## config.mk

```make
export PLATFORM = asap7
export DESIGN_NAME = axi_trigger_queue_flat
export DESIGN_NICKNAME = d
export VERILOG_FILES = /design/src/rtl/axi_trigger_queue_if.sv /design/src/rtl/axi_trigger_queue.sv /design/src/flat_wrapper.sv
export SDC_FILE = /design/constraint.sdc
export NUM_CORES = 1
export LEC_CHECK = 0
export BUFFER_PORTS_ARGS = -buffer_cell BUFx2_ASAP7_75t_R
export CAP_MARGIN = 20
export CORE_MARGIN = 0.75
export CORE_UTILIZATION = 52
export CORNER = TC
export CTS_BUF_LIST = BUFx4_ASAP7_75t_R
export CTS_CLUSTER_DIAMETER = 25
export CTS_CLUSTER_SIZE = 25
export DETAILED_ROUTE_END_ITERATION = 8
export HOLD_SLACK_MARGIN = 15.0
export PLACE_DENSITY = 0.91
export SETUP_SLACK_MARGIN = 30.0
export SLEW_MARGIN = 20
export SYNTH_ARGS = -nofsm -noshare
export SYNTH_HDL_FRONTEND = slang
export SYNTH_SLANG_ARGS = --single-unit
```

## constraint.sdc

```tcl
# times in ps, capacitances in fF
create_clock -name clk -period 450 [get_ports clk]
set_clock_uncertainty 5 [all_clocks]
set_input_delay 135 -clock clk [delete_from_list [all_inputs] [get_ports clk]]
set_output_delay 135 -clock clk [all_outputs]
set_load 1 [all_outputs]
```

## src/rtl/axi_trigger_queue_if.sv

```systemverilog
`default_nettype none
//==============================================================================
// Module      : if_axi_light
// Description : AXI-lite bundle (32-bit address/data) with master/slave views.
// Revision    : 1.0 - initial release
//==============================================================================
interface if_axi_light;
    logic [31:0] awaddr;
    logic [2:0]  awprot;
    logic        awvalid;
    logic        awready;
    logic [31:0] wdata;
    logic [3:0]  wstrb;
    logic        wvalid;
    logic        wready;
    logic [1:0]  bresp;
    logic        bvalid;
    logic        bready;
    logic [31:0] araddr;
    logic [2:0]  arprot;
    logic        arvalid;
    logic        arready;
    logic [31:0] rdata;
    logic [1:0]  rresp;
    logic        rvalid;
    logic        rready;

    modport master (
        output awaddr, awprot, awvalid, input awready,
        output wdata, wstrb, wvalid, input wready,
        input bresp, bvalid, output bready,
        output araddr, arprot, arvalid, input arready,
        input rdata, rresp, rvalid, output rready
    );

    modport slave (
        input awaddr, awprot, awvalid, output awready,
        input wdata, wstrb, wvalid, output wready,
        output bresp, bvalid, input bready,
        input araddr, arprot, arvalid, output arready,
        output rdata, rresp, rvalid, input rready
    );
endinterface
`default_nettype wire

```

## src/rtl/axi_trigger_queue.sv

```systemverilog
`default_nettype none
//==============================================================================
// Module      : axi_trigger_queue
// Description : Inline AXI-lite trigger decoder; trigger writes are queued as
//               host requests, other traffic passes through. Build macro
//               TRIG_TIMEOUT_EN adds a timeout on blocking triggers.
// Revision    : 1.0 - initial release
//==============================================================================
`ifndef FILE_TRIGGERS_BASE
`define FILE_TRIGGERS_BASE 32'h0000_1000
`endif

module axi_trigger_queue #(
    parameter int unsigned        N_TRIG         = 8,
    parameter logic [31:0]        TRIG_BASE      = `FILE_TRIGGERS_BASE,
    parameter int unsigned        DEPTH          = 4,
    parameter logic [N_TRIG-1:0]  POSTED_MASK    = '0,
    parameter int unsigned        TIMEOUT_CYC    = 4096,
    parameter int unsigned        AXI_ADDR_WIDTH = 32
) (
    input  logic                      clk,
    input  logic                      res,
    input  logic [AXI_ADDR_WIDTH-1:0] axi_offset,
    output logic                      req_valid,
    output logic [31:0]               req_op,
    output logic [31:0]               req_arg,
    output logic [31:0]               req_addr,
    input  logic                      req_ready,
    output logic [$clog2(DEPTH):0]    pending_count,
    output logic                      timeout_err,
    if_axi_light.slave                s_axi,
    if_axi_light.master               m_axi
);

    localparam int unsigned          c_PTR_W       = $clog2(DEPTH);
    localparam int unsigned          c_CNT_W       = c_PTR_W + 1;
    localparam logic [c_CNT_W-1:0]   c_DEPTH       = c_CNT_W'(DEPTH);
    localparam logic [c_CNT_W-1:0]   c_CNT_ONE     = c_CNT_W'(1);
    localparam logic [c_PTR_W-1:0]   c_PTR_ONE     = c_PTR_W'(1);
    localparam logic [31:0]          c_SPAN        = 32'(4 * N_TRIG);
    localparam logic [15:0]          c_POSTED_MASK = 16'(POSTED_MASK);
    localparam logic [1:0]           c_OKAY        = 2'b00;
    localparam logic [1:0]           c_SLVERR      = 2'b10;

    generate
        if (DEPTH < 2 || (DEPTH & (DEPTH - 1)) != 0 || N_TRIG < 1 || N_TRIG > 16
            || TIMEOUT_CYC < 1) begin : g_param_check
            $error("axi_trigger_queue: illegal parameter combination");
        end
    endgenerate

    typedef enum logic [1:0] {
        S_IDLE      = 2'd0,
        S_WAIT_DONE = 2'd1,
        S_RESP      = 2'd2
    } state_t;

    state_t              r_state;
    state_t              w_state_next;
    logic [1:0]          r_bresp;
    logic [1:0]          w_bresp_next;
    logic                w_flush;

    logic [31:0]         w_offset;
    logic                w_match;
    logic                w_hit;
    logic [3:0]          w_idx;
    logic                w_posted;
    logic [31:0]         w_push_op;
    logic [31:0]         w_push_arg;
    logic [31:0]         w_push_addr;

    logic [31:0]         r_mem_op   [DEPTH];
    logic [31:0]         r_mem_arg  [DEPTH];
    logic [31:0]         r_mem_addr [DEPTH];
    logic [c_PTR_W-1:0]  r_wr_ptr;
    logic [c_PTR_W-1:0]  r_rd_ptr;
    logic [c_PTR_W-1:0]  w_rd_ptr_next;
    logic [c_CNT_W-1:0]  r_count;
    logic [c_CNT_W-1:0]  w_count_next;
    logic                w_full;
    logic                w_push;
    logic                w_pop;
    logic                w_head_is_push;

    logic                r_req_valid;
    logic [31:0]         r_req_op;
    logic [31:0]         r_req_arg;
    logic [31:0]         r_req_addr;

    // Trigger decode: an address outside the window wraps to a large offset.
    assign w_offset    = s_axi.awaddr - TRIG_BASE;
    assign w_match     = (w_offset < c_SPAN) && (w_offset[1:0] == 2'b00);
    assign w_hit       = s_axi.awvalid && s_axi.wvalid && w_match;
    assign w_idx       = w_offset[5:2];
    assign w_posted    = c_POSTED_MASK[w_idx];
    assign w_push_op   = 32'(w_idx) + 32'd1;
    assign w_push_arg  = s_axi.wdata + 32'(axi_offset);
    assign w_push_addr = s_axi.awaddr;

    assign w_full = (r_count == c_DEPTH);
    assign w_push = (r_state == S_IDLE) && w_hit && !w_full;
    assign w_pop  = req_ready && (r_count != '0);

    assign w_rd_ptr_next  = w_pop ? (r_rd_ptr + c_PTR_ONE) : r_rd_ptr;
    assign w_head_is_push = (r_count == '0) || ((r_count == c_CNT_ONE) && w_pop);

    always_comb begin
        w_count_next = r_count;
        if (w_push && !w_pop) begin
            w_count_next = r_count + c_CNT_ONE;
        end else if (!w_push && w_pop) begin
            w_count_next = r_count - c_CNT_ONE;
        end
    end

`ifdef TRIG_TIMEOUT_EN
    logic [31:0] r_tmo_cnt;
    logic        r_tmo_err;
    logic        w_tmo_expired;

    assign w_tmo_expired = (r_state == S_WAIT_DONE) && (r_tmo_cnt == 32'(TIMEOUT_CYC - 1));
    assign timeout_err   = r_tmo_err;

    // Held at zero outside WAIT_DONE, so it starts from zero on every entry.
    always_ff @(posedge clk or posedge res) begin
        if (res) begin
            r_tmo_cnt <= '0;
            r_tmo_err <= 1'b0;
        end else begin
            r_tmo_err <= w_flush;
            if (r_state == S_WAIT_DONE) begin
                r_tmo_cnt <= r_tmo_cnt + 32'd1;
            end else begin
                r_tmo_cnt <= '0;
            end
        end
    end
`else
    assign timeout_err = 1'b0;
`endif

    always_comb begin
        w_state_next = r_state;
        w_bresp_next = r_bresp;
        w_flush      = 1'b0;
        case (r_state)
            S_IDLE: begin
                if (w_push) begin
                    w_state_next = w_posted ? S_RESP : S_WAIT_DONE;
                    w_bresp_next = c_OKAY;
                end
            end
            S_WAIT_DONE: begin
                // A drain in the expiry cycle still completes with OKAY.
                if (w_count_next == '0) begin
                    w_state_next = S_RESP;
                    w_bresp_next = c_OKAY;
                end
`ifdef TRIG_TIMEOUT_EN
                else if (w_tmo_expired) begin
                    w_state_next = S_RESP;
                    w_bresp_next = c_SLVERR;
                    w_flush      = 1'b1;
                end
`endif
            end
            S_RESP: begin
                if (s_axi.bready) begin
                    w_state_next = S_IDLE;
                end
            end
            default: begin
                w_state_next = S_IDLE;
            end
        endcase
    end

    always_comb begin
        m_axi.awaddr  = s_axi.awaddr;
        m_axi.awprot  = s_axi.awprot;
        m_axi.wdata   = s_axi.wdata;
        m_axi.wstrb   = s_axi.wstrb;
        m_axi.araddr  = s_axi.araddr;
        m_axi.arprot  = s_axi.arprot;
        s_axi.rdata   = m_axi.rdata;
        s_axi.rresp   = m_axi.rresp;
        m_axi.awvalid = 1'b0;
        m_axi.wvalid  = 1'b0;
        m_axi.bready  = 1'b0;
        m_axi.arvalid = 1'b0;
        m_axi.rready  = 1'b0;
        s_axi.awready = 1'b0;
        s_axi.wready  = 1'b0;
        s_axi.bvalid  = 1'b0;
        s_axi.bresp   = c_OKAY;
        s_axi.arready = 1'b0;
        s_axi.rvalid  = 1'b0;
        case (r_state)
            S_IDLE: begin
                m_axi.arvalid = s_axi.arvalid;
                s_axi.arready = m_axi.arready;
                s_axi.rvalid  = m_axi.rvalid;
                m_axi.rready  = s_axi.rready;
                s_axi.bvalid  = m_axi.bvalid;
                s_axi.bresp   = m_axi.bresp;
                m_axi.bready  = s_axi.bready;
                // Trigger-window addresses never reach memory, even while W lags.
                if (s_axi.awvalid && w_match) begin
                    s_axi.awready = w_push;
                    s_axi.wready  = w_push;
                end else begin
                    m_axi.awvalid = s_axi.awvalid;
                    s_axi.awready = m_axi.awready;
                    m_axi.wvalid  = s_axi.wvalid;
                    s_axi.wready  = m_axi.wready;
                end
            end
            S_RESP: begin
                s_axi.bvalid = 1'b1;
                s_axi.bresp  = r_bresp;
            end
            default: begin
            end
        endcase
    end

    always_ff @(posedge clk) begin
        if (w_push) begin
            r_mem_op[r_wr_ptr]   <= w_push_op;
            r_mem_arg[r_wr_ptr]  <= w_push_arg;
            r_mem_addr[r_wr_ptr] <= w_push_addr;
        end
    end

    always_ff @(posedge clk or posedge res) begin
        if (res) begin
            r_state     <= S_IDLE;
            r_bresp     <= c_OKAY;
            r_wr_ptr    <= '0;
            r_rd_ptr    <= '0;
            r_count     <= '0;
            r_req_valid <= 1'b0;
            r_req_op    <= '0;
            r_req_arg   <= '0;
            r_req_addr  <= '0;
        end else begin
            r_state <= w_state_next;
            r_bresp <= w_bresp_next;
            if (w_flush) begin
                r_wr_ptr <= '0;
                r_rd_ptr <= '0;
                r_count  <= '0;
            end else begin
                if (w_push) begin
                    r_wr_ptr <= r_wr_ptr + c_PTR_ONE;
                end
                r_rd_ptr <= w_rd_ptr_next;
                r_count  <= w_count_next;
            end
            // Head registers track the entry that will be at the front after this edge.
            if (w_flush || (w_count_next == '0)) begin
                r_req_valid <= 1'b0;
                r_req_op    <= '0;
                r_req_arg   <= '0;
                r_req_addr  <= '0;
            end else if (w_head_is_push) begin
                r_req_valid <= 1'b1;
                r_req_op    <= w_push_op;
                r_req_arg   <= w_push_arg;
                r_req_addr  <= w_push_addr;
            end else begin
                r_req_valid <= 1'b1;
                r_req_op    <= r_mem_op[w_rd_ptr_next];
                r_req_arg   <= r_mem_arg[w_rd_ptr_next];
                r_req_addr  <= r_mem_addr[w_rd_ptr_next];
            end
        end
    end

    assign req_valid     = r_req_valid;
    assign req_op        = r_req_op;
    assign req_arg       = r_req_arg;
    assign req_addr      = r_req_addr;
    assign pending_count = r_count;

endmodule
`default_nettype wire

```

## src/flat_wrapper.sv

```systemverilog
// flat-port wrapper written by rule: the top's interface ports become plain ports
module axi_trigger_queue_flat 
#(
    parameter int unsigned        N_TRIG         = 8,
    parameter logic [31:0]        TRIG_BASE      = `FILE_TRIGGERS_BASE,
    parameter int unsigned        DEPTH          = 4,
    parameter logic [N_TRIG-1:0]  POSTED_MASK    = '0,
    parameter int unsigned        TIMEOUT_CYC    = 4096,
    parameter int unsigned        AXI_ADDR_WIDTH = 32
)
  (clk, res, axi_offset, req_valid, req_op, req_arg, req_addr, req_ready, pending_count, timeout_err, s_axi_awaddr, s_axi_awprot, s_axi_awvalid, s_axi_awready, s_axi_wdata, s_axi_wstrb, s_axi_wvalid, s_axi_wready, s_axi_bresp, s_axi_bvalid, s_axi_bready, s_axi_araddr, s_axi_arprot, s_axi_arvalid, s_axi_arready, s_axi_rdata, s_axi_rresp, s_axi_rvalid, s_axi_rready, m_axi_awaddr, m_axi_awprot, m_axi_awvalid, m_axi_awready, m_axi_wdata, m_axi_wstrb, m_axi_wvalid, m_axi_wready, m_axi_bresp, m_axi_bvalid, m_axi_bready, m_axi_araddr, m_axi_arprot, m_axi_arvalid, m_axi_arready, m_axi_rdata, m_axi_rresp, m_axi_rvalid, m_axi_rready);
  if_axi_light s_axi_i ();
  if_axi_light m_axi_i ();
  input  logic clk;
  input  logic res;
  input  logic [AXI_ADDR_WIDTH-1:0] axi_offset;
  output logic req_valid;
  output logic [31:0] req_op;
  output logic [31:0] req_arg;
  output logic [31:0] req_addr;
  input  logic req_ready;
  output logic [$clog2(DEPTH):0] pending_count;
  output logic timeout_err;
  input wire logic [$bits(s_axi_i.awaddr)-1:0] s_axi_awaddr;
  input wire logic [$bits(s_axi_i.awprot)-1:0] s_axi_awprot;
  input wire logic [$bits(s_axi_i.awvalid)-1:0] s_axi_awvalid;
  output wire logic [$bits(s_axi_i.awready)-1:0] s_axi_awready;
  input wire logic [$bits(s_axi_i.wdata)-1:0] s_axi_wdata;
  input wire logic [$bits(s_axi_i.wstrb)-1:0] s_axi_wstrb;
  input wire logic [$bits(s_axi_i.wvalid)-1:0] s_axi_wvalid;
  output wire logic [$bits(s_axi_i.wready)-1:0] s_axi_wready;
  output wire logic [$bits(s_axi_i.bresp)-1:0] s_axi_bresp;
  output wire logic [$bits(s_axi_i.bvalid)-1:0] s_axi_bvalid;
  input wire logic [$bits(s_axi_i.bready)-1:0] s_axi_bready;
  input wire logic [$bits(s_axi_i.araddr)-1:0] s_axi_araddr;
  input wire logic [$bits(s_axi_i.arprot)-1:0] s_axi_arprot;
  input wire logic [$bits(s_axi_i.arvalid)-1:0] s_axi_arvalid;
  output wire logic [$bits(s_axi_i.arready)-1:0] s_axi_arready;
  output wire logic [$bits(s_axi_i.rdata)-1:0] s_axi_rdata;
  output wire logic [$bits(s_axi_i.rresp)-1:0] s_axi_rresp;
  output wire logic [$bits(s_axi_i.rvalid)-1:0] s_axi_rvalid;
  input wire logic [$bits(s_axi_i.rready)-1:0] s_axi_rready;
  output wire logic [$bits(m_axi_i.awaddr)-1:0] m_axi_awaddr;
  output wire logic [$bits(m_axi_i.awprot)-1:0] m_axi_awprot;
  output wire logic [$bits(m_axi_i.awvalid)-1:0] m_axi_awvalid;
  input wire logic [$bits(m_axi_i.awready)-1:0] m_axi_awready;
  output wire logic [$bits(m_axi_i.wdata)-1:0] m_axi_wdata;
  output wire logic [$bits(m_axi_i.wstrb)-1:0] m_axi_wstrb;
  output wire logic [$bits(m_axi_i.wvalid)-1:0] m_axi_wvalid;
  input wire logic [$bits(m_axi_i.wready)-1:0] m_axi_wready;
  input wire logic [$bits(m_axi_i.bresp)-1:0] m_axi_bresp;
  input wire logic [$bits(m_axi_i.bvalid)-1:0] m_axi_bvalid;
  output wire logic [$bits(m_axi_i.bready)-1:0] m_axi_bready;
  output wire logic [$bits(m_axi_i.araddr)-1:0] m_axi_araddr;
  output wire logic [$bits(m_axi_i.arprot)-1:0] m_axi_arprot;
  output wire logic [$bits(m_axi_i.arvalid)-1:0] m_axi_arvalid;
  input wire logic [$bits(m_axi_i.arready)-1:0] m_axi_arready;
  input wire logic [$bits(m_axi_i.rdata)-1:0] m_axi_rdata;
  input wire logic [$bits(m_axi_i.rresp)-1:0] m_axi_rresp;
  input wire logic [$bits(m_axi_i.rvalid)-1:0] m_axi_rvalid;
  output wire logic [$bits(m_axi_i.rready)-1:0] m_axi_rready;
  assign s_axi_i.awaddr = s_axi_awaddr;
  assign s_axi_i.awprot = s_axi_awprot;
  assign s_axi_i.awvalid = s_axi_awvalid;
  assign s_axi_awready = s_axi_i.awready;
  assign s_axi_i.wdata = s_axi_wdata;
  assign s_axi_i.wstrb = s_axi_wstrb;
  assign s_axi_i.wvalid = s_axi_wvalid;
  assign s_axi_wready = s_axi_i.wready;
  assign s_axi_bresp = s_axi_i.bresp;
  assign s_axi_bvalid = s_axi_i.bvalid;
  assign s_axi_i.bready = s_axi_bready;
  assign s_axi_i.araddr = s_axi_araddr;
  assign s_axi_i.arprot = s_axi_arprot;
  assign s_axi_i.arvalid = s_axi_arvalid;
  assign s_axi_arready = s_axi_i.arready;
  assign s_axi_rdata = s_axi_i.rdata;
  assign s_axi_rresp = s_axi_i.rresp;
  assign s_axi_rvalid = s_axi_i.rvalid;
  assign s_axi_i.rready = s_axi_rready;
  assign m_axi_awaddr = m_axi_i.awaddr;
  assign m_axi_awprot = m_axi_i.awprot;
  assign m_axi_awvalid = m_axi_i.awvalid;
  assign m_axi_i.awready = m_axi_awready;
  assign m_axi_wdata = m_axi_i.wdata;
  assign m_axi_wstrb = m_axi_i.wstrb;
  assign m_axi_wvalid = m_axi_i.wvalid;
  assign m_axi_i.wready = m_axi_wready;
  assign m_axi_i.bresp = m_axi_bresp;
  assign m_axi_i.bvalid = m_axi_bvalid;
  assign m_axi_bready = m_axi_i.bready;
  assign m_axi_araddr = m_axi_i.araddr;
  assign m_axi_arprot = m_axi_i.arprot;
  assign m_axi_arvalid = m_axi_i.arvalid;
  assign m_axi_i.arready = m_axi_arready;
  assign m_axi_i.rdata = m_axi_rdata;
  assign m_axi_i.rresp = m_axi_rresp;
  assign m_axi_i.rvalid = m_axi_rvalid;
  assign m_axi_rready = m_axi_i.rready;
  axi_trigger_queue #(.N_TRIG(N_TRIG), .TRIG_BASE(TRIG_BASE), .DEPTH(DEPTH), .POSTED_MASK(POSTED_MASK), .TIMEOUT_CYC(TIMEOUT_CYC), .AXI_ADDR_WIDTH(AXI_ADDR_WIDTH)) u_core (.clk(clk), .res(res), .axi_offset(axi_offset), .req_valid(req_valid), .req_op(req_op), .req_arg(req_arg), .req_addr(req_addr), .req_ready(req_ready), .pending_count(pending_count), .timeout_err(timeout_err), .s_axi(s_axi_i), .m_axi(m_axi_i));
endmodule
```

==> summary.md <==
| Metric | Value |
|---|---|
| Max IR drop VDD | `0.00604 V` |
| Vias in the first global route | `17.1k` |
| Layout Area Growth over Synthesis | `14.9%` |
| Worst Hold Launch | `s_axi_bready` |
| P_int | `between 1.5 and 2 mW` |
| Synthesized flop and latch total | `~360` |
| Synth Flop Type | `DFFHQNx1` |
| Slew Viols, Final | `0` |
| Tcrit/Tclk final | `115%` |
| Area of the core | `493 µm²` |
| Endpoints failing setup | `4` |
| DP Worst Slack | `-67.8 ps` |
| Vias post-DR | `between 15k and 20k` |
| Die Area | `567 µm²` |
| Cell row count | `approximately 80` |
| Post-synth ARST share | `between 20 and 25%` |
| Most frequent cells in the layout | `DFFHQNx1 (276), BUFx2 (252), INVx1 (231)` |
| Sequential fraction of the synthesis area | `roughly 43%` |
| Nets | `2494` |
| Drt drc | `0` |
| Static Leak | `282 nW` |
| Area occupied by registers | `approximately 110 µm²` |
| Buffers on Ports | `259` |
| First-pass GRT wire length | `8520 µm` |
| Syn. warnings | `1` |
| Crit. End Element | `primary output` |
| Final core occ | `approximately three fifths` |
| Post-Route WL | `about 5700 µm` |
| Final WS setup | `-67.4 ps` |
| Final hold viol count | `0` |
| Max FO, Critical Path | `3` |
| Area of the multi-input gates | `approximately 120 µm²` |
| Die Ht | `23.8 µm` |
| Status | `complete, but fails checks` |
| Worst endpoint required time | `310 ps` |
| Post-Synthesis Cell Area | `259 µm²` |
| Maxcap violations | `0` |
| Worst hold path type | `primary input to flip-flop` |
| Share of layout cells above drive strength 1 | `between 40% and 50%` |
| H-tree Lvls | `1` |
| Final GP Congestion | `0.572` |
| Share of total power in the clock network | `14.5%` |
| TritonRoute pass-1 iters | `4` |
| Most common cell after layout, fill and taps aside | `DFFHQNx1` |
| Insertion delay to the later sink of the worst-skew pair | `around 100 ps` |
| CP startpoint | `s_axi_awaddr[1]` |
| Pwr Density | `9480 mW/mm²` |
| Type of the worst setup path | `primary input to primary output` |
| Syn Area/Cell | `0.128 µm²` |
| Sequential share of power | `a little over a third` |
| DR WL/cell | `2.30 µm` |
| Startpoint Class | `primary input` |
| # fillers | `about 2.1k` |
| TritonCTS clock tree | `done` |
| R2r startpoint | `u_core.pending_count[2]` |
| Combinational Power Share | `50.6%` |
| Slew @ Worst Pin | `158 ps` |
| Max Clock Freq | `1930 MHz` |
| Post-detail-place hpwl | `4070 µm` |
| Clk sinks | `355` |
| Worst-case clock buffer depth | `3` |
| Switching share of power | `35.5%` |
| Grt ovf | `0` |
| First DRT Iteration DRCs | `375` |
| Syn Inst Count | `2025` |
| Minimum clock period | `roughly 520 ps` |
| Reg clk slew, reported paths | `46 ps` |
| RSZ-0062 raised after global routing | `yes` |
| Total CTS buffers | `18` |
| Failing checks | `negative setup slack` |
| GRT Overall Usage | `11.5%` |
| Antenna Nets Post-Route | `0` |
| Critical Path AT | `377 ps` |
| Synth cell types | `33` |
| Die W | `23.8 µm` |
| Max-slew headroom | `50.7%` |
| Psw | `~1000 µW` |
| Vias per cell | `~7.4` |
| Ant diodes | `0` |
| Final Power | `2.82 mW` |
| I/O pin count | `440` |
| Initial Utilization | `between 50% and 60%` |
| Root Driver | `BUFx4` |
| Largest net degree at the start of global routing | `66` |
## logic make-up after synthesis
group	after synthesis	share of synthesized area (%)
and+or+nand+nor	612	20.9
buffers and inverters	521	12.0
AOI/OAI and AO/OA	436	18.5
DFF	355	42.7
xor gates and xnor gates	71	4.40
adders and majority gates	28	1.45
other	2	0.0338
## power groups by stage
stage          Sequential [mW]  Combinational [mW]  Clock, mW
2_1_floorplan             1.01                1.07          0
3_3_place_gp              1.02                1.29          0
3_5_place_dp              1.02                1.31          0
4_1_cts                  0.982                1.32      0.407
5_1_grt                  0.986                1.47      0.431
6_report                 0.983                1.43      0.409
## critical path, cell delays in order
cell and delay [ps]:
BUFx12f 13, OR4x1 48, OR5x1 49, OR4x1 43, BUFx3 23, AND3x1 21, AO21x1 23, BUFx2 20
## per-layer routing
metal,wire (µm),GRT usage (%),vias to the layer above,part of all wire [%]
M7,0,0,-,0
M3,2900,25.3,1316,51
M5,196,2.07,66,3.4
M6,37,0.741,0,0.65
M1,-,-,6858,-
M2,1870,25.3,9796,33
M4,700,2.41,254,12
## Yosys cell counts (all sizes together), types with 4 or more instances
| library cell | n | area, µm² |
|---|---|---|
| MAJ | 27 | 3.54 |
| AND2 | 113 | 9.89 |
| AND3 | 19 | 1.66 |
| XOR2 | 54 | 8.66 |
| OA211 | 210 | 24.5 |
| NAND2 | 279 | 24.4 |
| OR5 | 5 | 0.583 |
| BUF | 287 | 20.9 |
| OR2 | 12 | 1.05 |
| OR3 | 87 | 7.61 |
| OA21 | 144 | 14.7 |
| OR4 | 9 | 0.919 |
| AND4 | 7 | 0.714 |
| NOR2 | 79 | 6.91 |
| DFFASRHQN | 79 | 29.9 |
| OAI21 | 4 | 0.467 |
| AO211 | 4 | 0.933 |
| AO21 | 59 | 5.16 |
| AOI21 | 6 | 0.700 |
| XNOR2 | 17 | 2.73 |
| INV | 234 | 10.2 |
| DFFHQN | 276 | 80.5 |
## path summary, 6_finish.rpt
check	slack, ps	end	cells past startpoint
min in group asynchronous	46	u_core.pending_count[1]	2
max in group asynchronous	267	u_core.req_arg[6]	3
max reg2reg	37	u_core.req_addr[16]	11
min	43	u_core.r_state[1]	3
max	-67	s_axi_awready	8
min reg2reg	46	u_core.r_mem_addr[2][2]	1
## state kept, by name, indices dropped and copies added (netlist names)
| signal | count |
|---|---|
| u_core.r_mem_arg | 128 |
| u_core.r_mem_addr | 128 |
| u_core.req_arg | 32 |
| u_core.r_rd_ptr | 2 |
| u_core.pending_count | 3 |
| u_core.r_mem_op | 20 |
| u_core.req_addr | 32 |
| u_core.req_op | 5 |
| u_core.req_valid | 1 |
| u_core.r_wr_ptr | 2 |
| u_core.r_state | 2 |
## stage by stage
stage                     hold WS (ps)  setup TNS [ps]  instances  cell area (µm²)
after floorplan                   45.2           -1866       2130              274
after global placement            46.8          -13608       2439              291
after detailed placement          46.7          -14461       2439              291
after CTS                         41.5            -215       2472              295
after global routing              37.8            -241       2482              297
final                             43.3            -237       2482              297
## layout make-up
type / instances / area share [%]
clock buffers: 31 / 1.06
well taps: 164 / 1.61
inverters: 234 / 3.47
multi-input cells: 1148 / 41.7
tie cells: 107 / 1.57
clock inverters: 1 / 0.147
repair buffers: 442 / 13.3
flip-flops and latches: 355 / 37.1
## what timing repair did
action / in CTS / in global routing
pin swaps: 0 / 2
hold buffers: 0 / 0
setup buffers: 1 / 5
setup endpoints to repair: 4 / 33
cloned: 0 / 5
gates resized for setup: 14 / 7
No activity file was read; power rests on OpenSTA's default activity.
